## src/rtl/hud_pkg.sv

```systemverilog
// Shared encodings, colours and slot geometry helper for the lives HUD.
package hud_pkg;

    localparam int unsigned COORD_W = 10;
    localparam int unsigned SLOT_W  = 11;

    localparam logic [1:0] ST_PLAY     = 2'd0;
    localparam logic [1:0] ST_INVULN   = 2'd1;
    localparam logic [1:0] ST_GAMEOVER = 2'd2;

    localparam logic [2:0] RGB_BLACK = 3'b000;
    localparam logic [2:0] RGB_RED   = 3'b100;

    // Left x of icon slot idx; widened so slots past the screen edge never wrap.
    function automatic logic [SLOT_W-1:0] slot_x0(
        input int unsigned idx,
        input int unsigned x0,
        input int unsigned w,
        input int unsigned gap
    );
        return SLOT_W'(x0 + idx * (w + gap));
    endfunction

endpackage

```

## src/rtl/vidas_icon_row.sv

```systemverilog
// Combinational slot decoder: flags which life-icon slot, if any, covers the current pixel.
module vidas_icon_row
    import hud_pkg::*;
#(
    parameter int unsigned MAX_LIVES = 7,
    parameter int unsigned ICON_X0   = 16,
    parameter int unsigned ICON_Y0   = 16,
    parameter int unsigned ICON_W    = 16,
    parameter int unsigned ICON_H    = 16,
    parameter int unsigned ICON_GAP  = 8
) (
    input  logic [COORD_W-1:0]   pix_x,
    input  logic [COORD_W-1:0]   pix_y,
    output logic [MAX_LIVES-1:0] slot_hit
);

    localparam logic [SLOT_W-1:0] Y_LO = SLOT_W'(ICON_Y0);
    localparam logic [SLOT_W-1:0] Y_HI = SLOT_W'(ICON_Y0 + ICON_H);

    logic [SLOT_W-1:0] w_x;
    logic [SLOT_W-1:0] w_y;
    logic              w_y_in;

    assign w_x    = SLOT_W'(pix_x);
    assign w_y    = SLOT_W'(pix_y);
    assign w_y_in = (w_y >= Y_LO) && (w_y < Y_HI);

    for (genvar gi = 0; gi < MAX_LIVES; gi++) begin : g_slot
        localparam logic [SLOT_W-1:0] X_LO = slot_x0(gi, ICON_X0, ICON_W, ICON_GAP);
        localparam logic [SLOT_W-1:0] X_HI = X_LO + SLOT_W'(ICON_W);
        assign slot_hit[gi] = w_y_in && (w_x >= X_LO) && (w_x < X_HI);
    end

endmodule

```

## src/rtl/vidas_hud_ctrl.sv

```systemverilog
// Lives manager (hit / bonus / invulnerability / game over) and HUD icon renderer
// feeding pixel_mux with a 1-clk registered colour.
module vidas_hud_ctrl
    import hud_pkg::*;
#(
    parameter int unsigned MAX_LIVES     = 7,
    parameter int unsigned START_LIVES   = 3,
    parameter int unsigned INVULN_FRAMES = 60,
    parameter int unsigned BLINK_BIT     = 3,
    parameter int unsigned ICON_X0       = 16,
    parameter int unsigned ICON_Y0       = 16,
    parameter int unsigned ICON_W        = 16,
    parameter int unsigned ICON_H        = 16,
    parameter int unsigned ICON_GAP      = 8,
    parameter logic [2:0]  ICON_RGB      = RGB_RED
) (
    input  logic               clk,
    input  logic               reset,
    input  logic               hit,
    input  logic               extra_life,
    input  logic               restart,
    input  logic               frame_tick,
    input  logic               video_on,
    input  logic [COORD_W-1:0] pix_x,
    input  logic [COORD_W-1:0] pix_y,
    output logic [3:0]         lives,
    output logic               invuln,
    output logic               game_over,
    output logic [2:0]         vidas_rgb,
    output logic               vidas_on
);

    localparam int unsigned BLINK_W = BLINK_BIT + 1;
    localparam int unsigned TIMER_W = 8;

    logic [1:0]           r_state,  w_state_nxt;
    logic [3:0]           r_lives,  w_lives_nxt;
    logic [3:0]           w_lives_inc;
    logic [TIMER_W-1:0]   r_timer,  w_timer_nxt;
    logic [BLINK_W-1:0]   r_blink,  w_blink_nxt;
    logic                 r_hit_d;
    logic                 w_hit_rise;

    logic [MAX_LIVES-1:0] w_slot_hit;
    logic [MAX_LIVES-1:0] w_life_mask;
    logic                 w_blank;
    logic                 w_icon_lit;
    logic                 w_mask_lit;
    logic                 r_vidas_on;
    logic [2:0]           r_vidas_rgb;

    assign w_hit_rise  = hit & ~r_hit_d;
    assign w_lives_inc = (r_lives >= 4'(MAX_LIVES)) ? r_lives : r_lives + 4'd1;

    // State and counters register
    always_ff @(posedge clk or posedge reset) begin
        if (reset) begin
            r_state <= ST_PLAY;
            r_lives <= 4'(START_LIVES);
            r_timer <= '0;
            r_blink <= '0;
            r_hit_d <= 1'b0;
        end else begin
            r_state <= w_state_nxt;
            r_lives <= w_lives_nxt;
            r_timer <= w_timer_nxt;
            r_blink <= w_blink_nxt;
            r_hit_d <= hit;
        end
    end

    // Next state: restart overrides everything; a same-cycle hit+bonus is never fatal
    always_comb begin
        w_state_nxt = r_state;
        w_lives_nxt = r_lives;
        w_timer_nxt = r_timer;
        w_blink_nxt = r_blink + BLINK_W'(frame_tick);

        if (restart) begin
            w_state_nxt = ST_PLAY;
            w_lives_nxt = 4'(START_LIVES);
            w_timer_nxt = '0;
        end else begin
            case (r_state)
                ST_PLAY: begin
                    if (w_hit_rise && (extra_life || r_lives > 4'd1)) begin
                        w_state_nxt = ST_INVULN;
                        w_timer_nxt = TIMER_W'(INVULN_FRAMES);
                        w_blink_nxt = '0;
                        if (!extra_life) begin
                            w_lives_nxt = r_lives - 4'd1;
                        end
                    end else if (w_hit_rise) begin
                        w_state_nxt = ST_GAMEOVER;
                        w_lives_nxt = 4'd0;
                    end else if (extra_life) begin
                        w_lives_nxt = w_lives_inc;
                    end
                end
                ST_INVULN: begin
                    if (extra_life) begin
                        w_lives_nxt = w_lives_inc;
                    end
                    if (r_timer == '0) begin
                        w_state_nxt = ST_PLAY;
                    end else if (frame_tick) begin
                        w_timer_nxt = r_timer - TIMER_W'(1);
                    end
                end
                ST_GAMEOVER: begin
                    w_lives_nxt = 4'd0;
                end
                default: begin
                    w_state_nxt = ST_PLAY;
                end
            endcase
        end
    end

    assign lives     = r_lives;
    assign invuln    = (r_state == ST_INVULN);
    assign game_over = (r_state == ST_GAMEOVER);

    vidas_icon_row #(
        .MAX_LIVES (MAX_LIVES),
        .ICON_X0   (ICON_X0),
        .ICON_Y0   (ICON_Y0),
        .ICON_W    (ICON_W),
        .ICON_H    (ICON_H),
        .ICON_GAP  (ICON_GAP)
    ) u_icon_row (
        .pix_x    (pix_x),
        .pix_y    (pix_y),
        .slot_hit (w_slot_hit)
    );

    for (genvar gi = 0; gi < MAX_LIVES; gi++) begin : g_life
        assign w_life_mask[gi] = (4'(gi) < r_lives);
    end

    assign w_blank    = (r_state == ST_INVULN) && r_blink[BLINK_BIT];
    assign w_icon_lit = video_on && (|(w_slot_hit & w_life_mask)) && !w_blank
                        && (r_state != ST_GAMEOVER);
    assign w_mask_lit = video_on && (|w_slot_hit) && (r_state == ST_GAMEOVER);

    // Colour register: one clk behind pix_x/pix_y, matched by vga_sync
    always_ff @(posedge clk or posedge reset) begin
        if (reset) begin
            r_vidas_on  <= 1'b0;
            r_vidas_rgb <= RGB_BLACK;
        end else begin
            r_vidas_on  <= w_icon_lit || w_mask_lit;
            r_vidas_rgb <= w_icon_lit ? ICON_RGB : RGB_BLACK;
        end
    end

    assign vidas_on  = r_vidas_on;
    assign vidas_rgb = r_vidas_rgb;

endmodule

```

## config.mk

```make
export PLATFORM = asap7
export DESIGN_NAME = vidas_hud_ctrl
export DESIGN_NICKNAME = d
export VERILOG_FILES = /design/src/rtl/hud_pkg.sv /design/src/rtl/vidas_icon_row.sv /design/src/rtl/vidas_hud_ctrl.sv
export SDC_FILE = /design/constraint.sdc
export NUM_CORES = 1
export LEC_CHECK = 0
export BUFFER_PORTS_ARGS = -buffer_cell BUFx2_ASAP7_75t_R
export CAP_MARGIN = 20
export CORE_AREA = 0.8 0.8 6.4 8.8
export CORNER = TC
export DETAILED_ROUTE_END_ITERATION = 8
export DIE_AREA = 0 0 7.2 9.6
export GPL_TIMING_DRIVEN = 1
export PLACE_DENSITY = 0.84
export SYNTH_ARGS = -nofsm -noshare
export SYNTH_HDL_FRONTEND = slang
export SYNTH_HIERARCHICAL = 1
export SYNTH_MINIMUM_KEEP_SIZE = 0
export SYNTH_SLANG_ARGS = --single-unit
```

## constraint.sdc

```tcl
# times in ps, capacitances in fF
create_clock -name clk -period 815 [get_ports clk]
set_clock_uncertainty 15 [all_clocks]
set_input_delay 122.25 -clock clk [delete_from_list [all_inputs] [get_ports clk]]
set_output_delay 122.25 -clock clk [all_outputs]
set_load 0.5 [all_outputs]
```

Word-level counts from Yosys, hierarchy flattened --
Index checks and enable logic that the tools add are counted.
Cells by class: bitwise logic cells 3, equality and inequality tests 10, $lt $le $gt $ge 25, mux-type cells 21, reductions and logical operators 34, $add $sub $neg 4
Operators with widths (number):
- two-way mux 4 bit | 9
- two-way mux 8 bit | 4
- >= comparator 10 x 7 -> 1 bit, second input constant | 3
- < comparator 10 x 6 -> 1 bit, second input constant | 3
- < comparator 10 x 8 -> 1 bit, second input constant | 3
- logical AND 1 bit | 22
- >= comparator 10 x 5 -> 1 bit, second input constant | 2
- >= comparator 10 x 8 -> 1 bit, second input constant | 2
- < comparator 10 x 7 -> 1 bit, second input constant | 2
- one-hot mux 8 bit (2 select lines) | 1
- OR reduction 7 bit | 2
- < comparator 3 x 4 -> 1 bit, first input constant | 3
- one-hot mux 4 bit (3 select lines) | 1
- >= comparator 10 x 6 -> 1 bit, second input constant | 1
- != test 3 bit, second input constant | 3
- logical NOT 8 bit | 1
- < comparator 1 x 4 -> 1 bit, first input constant | 2
- < comparator 2 x 4 -> 1 bit, first input constant | 2
- two-way mux 2 bit | 4
- != test 4 bit, second input constant | 2
- subtractor 8 x 1 -> 8 bit, second input constant | 1
- bitwise AND 7 bit | 1
- one-hot mux 2 bit (3 select lines) | 1
- adder 4 x 1 -> 4 bit | 1
- other kinds (19) | 21
Word-level totals: bits in registers 23, output and inout bits 10, word-level logic and storage cells 104

Logic depth before layout (Yosys ltp) --
Gate-level depths: netlist (run 1).
depth after elaboration 10, mapped depth 8

Cells and area by module --
Netlist (run 1), hierarchy kept.
By module, submodules not included:
- vidas_hud_ctrl | cells an instance 168, seq. area each 7.961 um2, area an instance 22.759 um2, instances 1
- vidas_icon_row | cells an instance 26, seq. area each 0.000 um2, area an instance 2.435 um2, instances 1

Worst setup path before layout (run 1) --
No wires, ideal clock.
path kind input-to-reg, from input port pix_y[7], to register r_vidas_on, in the netlist vidas_on, arrival time 335.9 ps, cell stages on the path 7, path slack 445.5 ps, buffers on the path 0, setup time 18.6 ps, required time 781.4 ps, path through OR4x1 -> OR5x2 -> NOR2x1 -> AO21x1 -> AO32x1 -> OA31x2 -> OR2x2
On the way: word-level cells in the longest chain between the ends 10, elaborated cells on any way between the ends 26, those cells by class order compare (2); bitwise (1); reduce/logical (23)
RTL lines:
- from (decl) | line vidas_hud_ctrl.sv:25 | input logic [COORD_W-1:0] pix_y,
- >= comparator 10 x 5 -> 1 bit or < comparator 10 x 6 -> 1 bit (tied branches) | line vidas_icon_row.sv:26 | assign w_y_in = (w_y >= Y_LO) && (w_y < Y_HI);
- logical AND 1 bit * | line vidas_icon_row.sv:26
- logical AND 1 bit * (2 in series) | line vidas_icon_row.sv:31 | assign slot_hit[gi] = w_y_in && (w_x >= X_LO) && (w_x < X_HI);
- via w_slot_hit[1] | line vidas_hud_ctrl.sv:44 | logic [MAX_LIVES-1:0] w_slot_hit;
- bitwise AND 7 bit * | line vidas_hud_ctrl.sv:142 | assign w_icon_lit = video_on && (|(w_slot_hit & w_life_mask)) && !w_blank
- OR reduction 7 bit * | line vidas_hud_ctrl.sv:142
- logical AND 1 bit * (2 in series) | line vidas_hud_ctrl.sv:142
- logical AND 1 bit * | line vidas_hud_ctrl.sv:143 | && (r_state != ST_GAMEOVER);
- via w_icon_lit | line vidas_hud_ctrl.sv:47 | logic w_icon_lit;
- logical OR 1 bit * | line vidas_hud_ctrl.sv:152 | r_vidas_on <= w_icon_lit || w_mask_lit;
- to (signal assigned) | line vidas_hud_ctrl.sv:152
- to (decl) | line vidas_hud_ctrl.sv:49 | logic r_vidas_on;
The timed path passes the listed nets; every way through them passes the cells marked *. A chain may end at the register's enable or synchronous reset.

Worst setup path in the final report (run 1) --
from register r_state[1], to output port invuln
On the way: word-level cells in the longest chain between the ends 1
RTL lines:
- from (decl) | line vidas_hud_ctrl.sv:36 | logic [1:0] r_state, w_state_nxt;
- from (signal assigned) | line vidas_hud_ctrl.sv:64 | r_state <= w_state_nxt;
- equality test 2 x 1 -> 1 bit | line vidas_hud_ctrl.sv:121 | assign invuln = (r_state == ST_INVULN);
- to (decl) | line vidas_hud_ctrl.sv:27 | output logic invuln,
Every way passes these cells.

==> results.sh, run 1 <==
export IMPL_grt_setup_unrepaired="no"
export IMPL_cts_tree="done"
export IMPL_arrival_ps=273
export IMPL_gr_usage_all_layers_pct=8.44
export IMPL_wl_final_microns=435
export IMPL_detailedRoute_firstIterationViolations=11
export IMPL_layout_cell_area_non_filler_sq_um=28.3
export IMPL_routed_wire_length_per_instance_microns=1.50
export IMPL_synth_async_sr_flop_share_pct=100
export IMPL_yosys_register_bits=21
export IMPL_drt_first_pass_iters=3
export IMPL_final_fill_count=266
export IMPL_area_growth_pct=12.3
export IMPL_comb_power_share_pct=40.6
export IMPL_htreeDepth=1
export IMPL_share_of_synthesized_cell_area_in_and_or_nand_and_nor_gates_pct=29.5
export IMPL_finalHoldViolCount=0
export IMPL_worst_skew_pair_late_latency_ps=47
export IMPL_synth_comb_area_leader="simple AND/OR/NAND/NOR gates"
export IMPL_synth_area_top_cells="DFFASRHQNx1_ASAP7_75t_R (32%), AO21x1_ASAP7_75t_R (5.2%), NAND2x1_ASAP7_75t_R (4.9%)"
export IMPL_yosysSeqAreaShare_pct=31.6
export IMPL_finalCoreUtilization_pct=65.0
export IMPL_number_of_vias_after_detailed_routing=1793
export IMPL_yosys_top_cells_count="DFFASRHQNx1_ASAP7_75t_R (21), INVx1_ASAP7_75t_R (18), AO21x1_ASAP7_75t_R (15)"
export IMPL_first_global_vias=1762
export IMPL_synthesized_area_fraction_occupied_by_adder_cells_pct=0.521
export IMPL_dp_worst_setup_slack_ps=419
export IMPL_regToRegSetupSlack_ps=489
export IMPL_swShare_pct=39.0
export IMPL_synthMostInstantiatedCell="DFFASRHQNx1_ASAP7_75t_R"
export IMPL_crit_path_start_kind="flop"
export IMPL_drive_gt1_share_pct=29.7
export IMPL_critical_path_required_ps=678
export IMPL_clock_tree_root_cell="BUFx2_ASAP7_75t_R"
export IMPL_layout_area_seq_sq_um=7.96
export IMPL_fmax_mhz=2440
export IMPL_status="finished clean"
export IMPL_maxCapViolCount=0
export IMPL_setup_tns_ps=0
export IMPL_cts_num_sinks=21
export IMPL_p_total_w=0.0000891
export IMPL_inserted_diodes=0
export IMPL_synthDistinctLibCells=40
export IMPL_clk_pin_slew_worst_paths_ps=35
export IMPL_core_area_sq_um=43.6
export IMPL_mappedNetlistArea_sq_um=25.2
export IMPL_placement_cell_area_sq_um=28.0
export IMPL_ir_drop_uv=1180
export IMPL_grt_overflow=0
export IMPL_cts_made_buffers=3
export IMPL_drt_vias_per_instance=6.18
export IMPL_crit_fanout=10
export IMPL_route_detailed_drc=0
export IMPL_cts_hold_buffers_added=0
export IMPL_synth_compound_gate_area_share_pct=23.4
export IMPL_multiInputGateArea_sq_um=14.2
export IMPL_drv_slew=0
export IMPL_boundaryPins=37
export IMPL_grt_start_max_net_pins=22
export IMPL_power_report_internal_total_w=0.0000543
export IMPL_place_port_buffers=27
export IMPL_layout_setup_ws_ps=405
export IMPL_synth_flop_cell="DFFASRHQNx1_ASAP7_75t_R"
export IMPL_worst_slew_margin_rel_pct=40.7
export IMPL_endpoint_class_of_the_critical_path="primary output"
export IMPL_powerDensity_nw_per_um2=3150
export IMPL_crit_type="flop to primary output"
export IMPL_dieArea_sq_um=69.1
export IMPL_min_delay_path_class="flop to flop"
export IMPL_final_min_period_over_clock_period_pct=50.3
export IMPL_core_rowCount=29
export IMPL_die_width_microns=7.20
export IMPL_synth_top_cell_area_share_pct=31.6
export IMPL_synth_top_cell_by_area="DFFASRHQNx1_ASAP7_75t_R"
export IMPL_floorplan_initialDensity_pct=57.9
export IMPL_cts_max_path_buffers=2
export IMPL_timing_final_setup_violations=0
export IMPL_post_synth_cell_area_avg_sq_um=0.130
export IMPL_finalCriticalPeriod_ps=410
export IMPL_tightest_slew_ps=190
export IMPL_final_nets=260
export IMPL_share_of_the_synthesized_netlist_area_taken_by_xor_and_xnor_gates_pct=3.18
export IMPL_place_gp_congestion=0.549
export IMPL_drt_antenna_violating_nets=0
export IMPL_grt_first_pass_wirelength_microns=750
export IMPL_dp_hpwl_microns=353
export IMPL_chipHeight_microns=9.60
export IMPL_seq_power_share_pct=43.6
export IMPL_synthesized_instance_count=194
export IMPL_netSwitchingPower_w=0.0000348
export IMPL_yosys_warnings=33
export IMPL_post_cts_resized=0
export IMPL_share_of_total_power_in_the_clock_network_pct=15.8
export IMPL_static_leakage_power_nw=18.8
export IMPL_postCtsSetupBuffers=0
==> state kept, by name, indices dropped and copies added, names as in the netlist <==
name,flops
r_hit_d,1
r_state,2
r_timer,8
lives,4
r_blink,4
vidas_on,1
vidas_rgb,1
==> through the flow <==
step / hold WS (ps) / instances
2_1_floorplan: 38.0 / 215
3_3_place_gp: 40.9 / 286
3_5_place_dp: 42.1 / 286
4_1_cts: 40.5 / 290
5_1_grt: 41.8 / 290
6_report: 39.9 / 290
==> power by group through the flow <==
stage	clock, W	combinational [W]	sequential, W
3_5_place_dp	0	0.0000359	0.0000397
3_3_place_gp	0	0.0000356	0.0000395
6_report	0.0000141	0.0000362	0.0000388
5_1_grt	0.0000152	0.0000382	0.0000394
2_1_floorplan	0	0.0000361	0.0000366
4_1_cts	0.0000144	0.0000361	0.0000388
==> metal layers <==
metal	wire length (microns)	vias up	GRT usage, %
M4	35	12	1.49
M6	0	0	0
M7	0	-	0
M1	-	726	-
M5	13	0	2.61
M2	143	950	17.4
M3	243	105	19.2
==> path summary, 6_finish.rpt <==
path	start	end	cells past startpoint
max	r_state[1]	invuln	3
max in group asynchronous	reset	lives[1]	2
min reg2reg	r_timer[7]	r_timer[7]	1
min	r_timer[7]	r_timer[7]	1
max reg2reg	r_state[1]	r_timer[1]	5
min in group asynchronous	reset	r_timer[2]	2
==> worst max-delay path: stages (launching register included) <==
cell and delay (ps):
DFFASRHQNx1_ASAP7_75t_R 108, NAND2x1_ASAP7_75t_R 65, INVx3_ASAP7_75t_R 25, BUFx2_ASAP7_75t_R 25
==> logic make-up (layout without fill, tap and decap cells) <==
| group | after synthesis | in the layout |
|---|---|---|
| other | 2 | 23 |
| XOR/XNOR | 5 | 5 |
| adder cells (fa/ha/maj) | 1 | 1 |
| AND/OR/NAND/NOR | 78 | 78 |
| buffers and inverters | 37 | 54 |
| AO/OA/AOI/OAI | 50 | 50 |
| flip-flops | 21 | 21 |
==> area by class of cell <==
type	instances	area share (%)
clock buffer	4	1.03
tie	23	3.55
inverter	23	4.02
timing repair buffer	27	6.96
multi-input combinational	134	50.3
tap	58	5.98
sequential	21	28.1
==> layout by cell type, fill, tap and decap left out, drive strengths merged, types with 4 or more instances in the layout <==
cell       instances
OR3               15
DFFASRHQN         21
AND3               9
OR2                4
AOI21              4
NOR2              12
BUF               31
AO21              15
NAND2             14
INV               23
OA21               9
OAI21              6
AND2               5
OR4                8
TIEHI             21
Power figures use the tool's default switching activity.
==> inputs of run 2 (changes only) <==
--- a/config.mk
+++ b/config.mk
@@ -5,14 +5,15 @@
 export SDC_FILE = /design/constraint.sdc
 export NUM_CORES = 1
 export LEC_CHECK = 0
+export ABC_AREA = 1
 export BUFFER_PORTS_ARGS = -buffer_cell BUFx2_ASAP7_75t_R
 export CAP_MARGIN = 20
-export CORE_AREA = 0.8 0.8 6.4 8.8
+export CORE_AREA = 0.8 0.8 7.3 10.1
 export CORNER = TC
 export DETAILED_ROUTE_END_ITERATION = 8
-export DIE_AREA = 0 0 7.2 9.6
+export DIE_AREA = 0 0 8.1 10.9
 export GPL_TIMING_DRIVEN = 1
-export PLACE_DENSITY = 0.84
+export PLACE_DENSITY = 0.77
 export SYNTH_ARGS = -nofsm -noshare
 export SYNTH_HDL_FRONTEND = slang
 export SYNTH_HIERARCHICAL = 1
==> constraint.sdc (replaced) <==
# times in ps, capacitances in fF
create_clock -name clk -period 350 [get_ports clk]
set_clock_uncertainty 15 [all_clocks]
set_input_delay 52.5 -clock clk [delete_from_list [all_inputs] [get_ports clk]]
set_output_delay 52.5 -clock clk [all_outputs]
set_load 0.5 [all_outputs]
==> run 2 against run 1 <==
Net effect:
- area after synthesis is 18% higher
- critical path depth grew 4
- worst setup slack lost 370 ps
- sequential share of layout area fell by 5.1 points
- register-to-register slack worse by 450 ps
- total power rose to 3.3 times the previous value
- clock-buffer cell count unchanged
- combinational power rose to 4.4 times the previous value
- utilization down 7.0 points
- largest cell class unchanged
==> results.sh, run 2 <==
export IMPL_crit_fanout=8
export IMPL_r2r_worst_path_cells=7
export IMPL_cts_max_path_buffers=2
export IMPL_yosysSeqAreaShare_pct=26.9
export IMPL_grt_setup_unrepaired="no"
export IMPL_synth_flop_cell="DFFASRHQNx1_ASAP7_75t_R"
export IMPL_largest_register_ffs=8
export IMPL_finalCriticalPeriod_ps=313
export IMPL_maxCapViolCount=0
export IMPL_routed_wire_length_per_instance_microns=1.29
export IMPL_synth_top_cell_area_share_pct=26.9
export IMPL_number_of_placed_instances_with_taps_included=361
export IMPL_synthMostInstantiatedCell="NAND2x1_ASAP7_75t_R"
export IMPL_synthDistinctLibCells=30
export IMPL_drv_slew=0
export IMPL_endpoint_class_of_the_critical_path="flop"
export IMPL_postCtsSetupBuffers=0
export IMPL_finalCoreUtilization_pct=58.0
export IMPL_powerDensity_nw_per_um2=8410
export IMPL_boundaryPins=37
export IMPL_worst_skew_pair_late_latency_ps=48
export IMPL_final_common_cell="NAND2x1_ASAP7_75t_R"
export IMPL_place_gp_congestion=0.496
export IMPL_dp_hpwl_microns=400
export IMPL_clock_tree_root_cell="BUFx2_ASAP7_75t_R"
export IMPL_most_common_layout_cells="NAND2x1_ASAP7_75t_R (50), INVx1_ASAP7_75t_R (35), BUFx2_ASAP7_75t_R (33), OAI21x1_ASAP7_75t_R (26)"
export IMPL_crit_path_start_kind="flop"
export IMPL_synth_comb_area_leader="simple AND/OR/NAND/NOR gates"
export IMPL_fmax_mhz=3190
export IMPL_detailedRoute_firstIterationViolations=25
export IMPL_yosys_warnings=33
export IMPL_post_synth_cell_area_avg_sq_um=0.120
export IMPL_arrival_ps=330
export IMPL_top_register="r_timer"
export IMPL_final_nets=327
export IMPL_share_of_synthesized_cell_area_in_and_or_nand_and_nor_gates_pct=39.5
export IMPL_die_width_microns=8.10
export IMPL_chipHeight_microns=10.9
export IMPL_yosys_register_bits=21
export IMPL_cts_num_sinks=21
export IMPL_tightest_slew_ps=123
export IMPL_drive_gt1_share_pct=28.1
export IMPL_synth_compound_gate_area_share_pct=19.8
export IMPL_place_port_buffers=27
export IMPL_area_growth_pct=16.4
export IMPL_drt_vias_per_instance=5.58
export IMPL_grt_start_max_net_pins=14
export IMPL_min_delay_path_class="input port to async pin"
export IMPL_critical_path_required_ps=366
export IMPL_grt_overflow=0
export IMPL_setup_tns_ps=0
export IMPL_cts_made_buffers=3
export IMPL_static_leakage_power_nw=23.7
export IMPL_core_rowCount=34
export IMPL_core_area_sq_um=59.5
export IMPL_crit_reg2reg_capture="r_timer[6]"
export IMPL_dieArea_sq_um=88.3
export IMPL_ir_drop_uv=1660
export IMPL_worst_slew_margin_rel_pct=61.4
export IMPL_first_global_vias=2093
export IMPL_cts_hold_buffers_added=1
export IMPL_status="finished clean"
export IMPL_cts_tree="done"
export IMPL_critical_path_reg2reg_startpoint="r_timer[0]"
export IMPL_synthesized_instance_count=247
export IMPL_finish_cell_count_without_fillers=367
export IMPL_number_of_vias_after_detailed_routing=2048
export IMPL_floorplan_initialDensity_pct=49.8
export IMPL_htreeDepth=1
export IMPL_synth_async_sr_flop_share_pct=100
export IMPL_mappedNetlistArea_sq_um=29.6
export IMPL_yosys_top_cells_count="NAND2x1_ASAP7_75t_R (50), INVx1_ASAP7_75t_R (35), OAI21x1_ASAP7_75t_R (26)"
export IMPL_final_min_period_over_clock_period_pct=89.6
export IMPL_share_of_the_synthesized_netlist_area_taken_by_xor_and_xnor_gates_pct=2.71
export IMPL_crit_type="flop to flop"
export IMPL_post_cts_resized=0
export IMPL_synth_area_top_cells="DFFASRHQNx1_ASAP7_75t_R (27%), NAND2x1_ASAP7_75t_R (15%), OAI21x1_ASAP7_75t_R (10%)"
export IMPL_grt_first_pass_wirelength_microns=825
export IMPL_finalHoldViolCount=0
export IMPL_gr_usage_all_layers_pct=7.07
export IMPL_wl_final_microns=474
export IMPL_drt_antenna_violating_nets=0
export IMPL_synthesized_area_fraction_occupied_by_adder_cells_pct=0
export IMPL_inserted_diodes=0
export IMPL_drt_first_pass_iters=4
export IMPL_route_detailed_drc=0
export IMPL_regToRegSetupSlack_ps=37
export IMPL_synth_top_cell_by_area="DFFASRHQNx1_ASAP7_75t_R"
export IMPL_clk_pin_slew_worst_paths_ps=35
export IMPL_timing_final_setup_violations=0
run 2: where the power goes:
part | internal (W) | switching, W | total (W)
clock network | 0.0000117 | 0.0000216 | 0.0000333
logic | 0.0000664 | 0.0000951 | 0.000161
registers | 0.0000778 | 0.0000175 | 0.0000954
total | 0.000156 | 0.000134 | 0.000290
run 2: cell families after synthesis:
kind of cell           after synthesis
AND/OR/NAND/NOR                    113
buffers and inverters               53
XOR/XNOR                             5
flip-flops                          21
AO/OA/AOI/OAI                       53
other                                2
run 2: area by class of cell:
type | count | area [sq um]
repair buffers | 34 | 2.55
flip-flops and latches | 21 | 7.96
tie cells | 23 | 1.01
inverters | 46 | 2.33
well taps | 68 | 1.98
clock buffers | 4 | 0.292
multi-input cells | 171 | 18.4
fillers | 348 | 25.0
run 2: worst max path at each step:
stage | startpoint | endpoint | slack (ps) | depth (start not counted)
after global placement | r_timer[0] | r_timer[2] | 43 | 7
after global routing | r_timer[0] | r_timer[7] | 28 | 7
final | r_timer[0] | r_timer[6] | 37 | 7
after floorplan | lives[3] | r_timer[0] | 53 | 8
after CTS | r_timer[0] | r_timer[6] | 37 | 7
after detailed placement | r_timer[0] | r_timer[1] | 40 | 7
run 2: per-layer routing:
layer / routed length (microns) / GRT usage (%) / up-vias
M1: - / - / 846
M2: 157 / 12.8 / 1118
M3: 276 / 17.2 / 65
M4: 19 / 0.933 / 19
M5: 20 / 2.84 / 0
M6: 0 / 0 / 0
M7: 0 / 0 / -
run 2: through the flow:
step	power, W	setup slack (ps)	hold slack [ps]	instance area (sq um)
6_report	0.000290	36.6	10.9	34.5
3_5_place_dp	0.000259	40.3	44.6	34.1
2_1_floorplan	0.000238	53.0	27.1	30.5
5_1_grt	0.000302	28.3	13.5	34.5
3_3_place_gp	0.000257	43.4	44.5	34.1
4_1_cts	0.000292	37.4	1.28	34.4
run 2: critical path: stages, from the launching register on:
cell                     delay, ps
DFFASRHQNx1_ASAP7_75t_R         80
NAND2x1_ASAP7_75t_R             43
INVx1_ASAP7_75t_R               26
NAND3x1_ASAP7_75t_R             34
OAI21x1_ASAP7_75t_R             16
AOI21x1_ASAP7_75t_R             47
NAND2x1_ASAP7_75t_R             19
NAND2x1_ASAP7_75t_R             14
==> inputs of run 3 (changes only) <==
--- a/config.mk
+++ b/config.mk
@@ -5,15 +5,14 @@
 export SDC_FILE = /design/constraint.sdc
 export NUM_CORES = 1
 export LEC_CHECK = 0
-export ABC_AREA = 1
 export BUFFER_PORTS_ARGS = -buffer_cell BUFx2_ASAP7_75t_R
 export CAP_MARGIN = 20
-export CORE_AREA = 0.8 0.8 7.3 10.1
+export CORE_AREA = 0.8 0.8 6.9 9.5
 export CORNER = TC
 export DETAILED_ROUTE_END_ITERATION = 8
-export DIE_AREA = 0 0 8.1 10.9
+export DIE_AREA = 0 0 7.7 10.3
 export GPL_TIMING_DRIVEN = 1
-export PLACE_DENSITY = 0.77
+export PLACE_DENSITY = 0.76
 export SYNTH_ARGS = -nofsm -noshare
 export SYNTH_HDL_FRONTEND = slang
 export SYNTH_HIERARCHICAL = 1
==> run 3 against run 2 <==
Net effect:
- non-clock buffer count unchanged
- total power is 28% lower
- sequential share of layout area grew 4.3 points
- sequential cell count is the same
- die area shrank 10%
- register-to-register slack improved by 13 ps
- first-iteration DRC count is 52% lower
- clock-buffer cell count is the same
- routed wire length decreased by 4.6%
- critical endpoint is now invuln
==> results.sh, run 3 (synthesized netlist as in run 1, its figures left out) <==
export IMPL_crit_path_start_kind="flop"
export IMPL_grt_first_pass_wirelength_microns=772
export IMPL_worstSetupPathDepth=3
export IMPL_post_cts_resized=0
export IMPL_top_register="r_timer"
export IMPL_critPathTopFamily="flip-flops"
export IMPL_cts_hold_buffers_added=1
export IMPL_core_area_sq_um=52.3
export IMPL_r2r_worst_path_cells=5
export IMPL_htreeDepth=1
export IMPL_grt_start_max_net_pins=15
export IMPL_place_port_buffers=27
export IMPL_timing_final_setup_violations=0
export IMPL_crit_fanout=10
export IMPL_clock_tree_root_cell="BUFx2_ASAP7_75t_R"
export IMPL_tightest_slew_ps=125
export IMPL_first_global_vias=1824
export IMPL_dieArea_sq_um=79.3
export IMPL_final_min_period_over_clock_period_pct=89.6
export IMPL_holdCritStartpoint="hit"
export IMPL_detailedRoute_firstIterationViolations=12
export IMPL_crit_reg2reg_capture="r_timer[1]"
export IMPL_core_rowCount=32
export IMPL_fmax_mhz=3190
export IMPL_cts_num_sinks=21
export IMPL_drive_gt1_share_pct=31.8
export IMPL_regToRegSetupSlack_ps=49
export IMPL_critical_path_required_ps=283
export IMPL_status="finished clean"
export IMPL_ir_drop_uv=1700
export IMPL_largest_register_ffs=8
export IMPL_cp_cell_sequence="NAND2x1 -> INVx3 -> BUFx2"
export IMPL_dp_hpwl_microns=375
export IMPL_powerDensity_nw_per_um2=7200
export IMPL_postCtsSetupBuffers=0
export IMPL_wl_final_microns=452
export IMPL_inserted_diodes=0
export IMPL_critical_path_reg2reg_startpoint="r_state[1]"
export IMPL_finalHoldViolCount=0
export IMPL_place_gp_congestion=0.531
export IMPL_worstPathBufferInverterCount=2
export IMPL_layout_area_seq_sq_um=7.96
export IMPL_layout_setup_ws_ps=36.3
export IMPL_worst_slew_margin_rel_pct=61.1
export IMPL_setup_tns_ps=0
export IMPL_gr_usage_all_layers_pct=7.47
export IMPL_number_of_vias_after_detailed_routing=1851
export IMPL_area_growth_pct=15.4
export IMPL_die_width_microns=7.70
export IMPL_most_common_layout_cells="BUFx2_ASAP7_75t_R (32), DFFASRHQNx1_ASAP7_75t_R (21), TIEHIx1_ASAP7_75t_R (21), INVx1_ASAP7_75t_R (18), AO21x1_ASAP7_75t_R (15)"
export IMPL_grt_setup_unrepaired="no"
export IMPL_chipHeight_microns=10.3
export IMPL_floorplan_initialDensity_pct=48.2
export IMPL_p_total_w=0.000209
export IMPL_critical_path_max_stage_delay_ps=108
export IMPL_static_leakage_power_nw=19.8
export IMPL_arrival_ps=246
export IMPL_routed_wire_length_per_instance_microns=1.49
export IMPL_worst_path_max_delay_cell="DFFASRHQNx1_ASAP7_75t_R"
export IMPL_clk_pin_slew_worst_paths_ps=35
export IMPL_drt_first_pass_iters=3
export IMPL_cts_tree="done"
export IMPL_route_detailed_drc=0
export IMPL_endpoint_class_of_the_critical_path="primary output"
export IMPL_dp_worst_setup_slack_ps=21.0
export IMPL_crit_type="flop to primary output"
export IMPL_final_nets=267
export IMPL_timing_hold_worst_path_depth=2
export IMPL_final_fill_count=301
export IMPL_drt_antenna_violating_nets=0
export IMPL_final_hold_worst_slack_ps=10.0
export IMPL_worst_skew_pair_late_latency_ps=46
export IMPL_finalCriticalPeriod_ps=314
export IMPL_cts_max_path_buffers=2
export IMPL_hold_end="r_hit_d"
export IMPL_boundaryPins=37
export IMPL_multiInputGateArea_sq_um=14.2
export IMPL_route_m3_wl_microns=255
export IMPL_final_common_cell="BUFx2_ASAP7_75t_R"
export IMPL_drv_slew=0
export IMPL_drt_vias_per_instance=6.11
export IMPL_min_delay_path_class="input port to flop"
export IMPL_wl_m2_microns=153
export IMPL_cts_made_buffers=3
export IMPL_wl_m4_microns=34
export IMPL_grt_overflow=0
export IMPL_maxCapViolCount=0
## run 3: changes by cell type in the layout (fill, tap and decap cells not counted), moves of 6 or more
cell                 change
AO21x1_ASAP7_75t_R       +7
AOI21x1_ASAP7_75t_R      -6
INVx1_ASAP7_75t_R       -17
NAND2x1_ASAP7_75t_R     -36
OAI21x1_ASAP7_75t_R     -20
OR3x1_ASAP7_75t_R       +10
OR4x1_ASAP7_75t_R        +7
## run 3: power breakdown
part	total [W]	switching, W	internal, W
combinational	0.0000885	0.0000434	0.0000450
clock	0.0000325	0.0000208	0.0000117
sequential	0.0000884	0.0000165	0.0000719
total	0.000209	0.0000808	0.000129
## run 3: per-layer routing
| layer | global-route usage, % | part of all wire [%] | up-vias |
|---|---|---|---|
| M4 | 1.98 | 7.5 | 10 |
| M2 | 14.5 | 34 | 1015 |
| M5 | 1.86 | 2.0 | 0 |
| M3 | 17.4 | 56 | 86 |
| M1 | - | - | 740 |
| M7 | 0 | 0 | - |
| M6 | 0 | 0 | 0 |
## run 3: how the worst max path moves through the flow
stage	endpoint	slack, ps	from
floorplan	vidas_on	50	pix_y[7]
global route	invuln	26	r_state[1]
CTS	invuln	36	r_state[1]
global placement	vidas_on	22	pix_y[7]
finish	invuln	36	r_state[1]
detailed placement	vidas_on	21	pix_y[7]
## run 3: worst register-to-register path, stage by stage, from the launching register on
cell,delay (ps)
DFFASRHQNx1_ASAP7_75t_R,108
AND3x1_ASAP7_75t_R,34
OA31x2_ASAP7_75t_R,26
OA22x2_ASAP7_75t_R,50
OA211x2_ASAP7_75t_R,46
INVx1_ASAP7_75t_R,10
## run 3: area by class of cell
cell class / instances / share of cell area [%]
Tie cell: 23 / 3.46
Timing Repair Buffer: 34 / 8.83
Sequential cell: 21 / 27.4
Tap cell: 64 / 6.42
Multi-Input combinational cell: 134 / 49.0
Inverter: 23 / 3.91
Clock buffer: 4 / 1.00
## run 3: per-stage QoR
step	cell area [sq um]	utilization, %	instances
finish	29.1	55.6	303
global route	29.1	55.6	303
CTS	29.1	55.6	303
detailed placement	28.7	54.9	298
global placement	28.7	54.9	298
floorplan	26.1	-	215
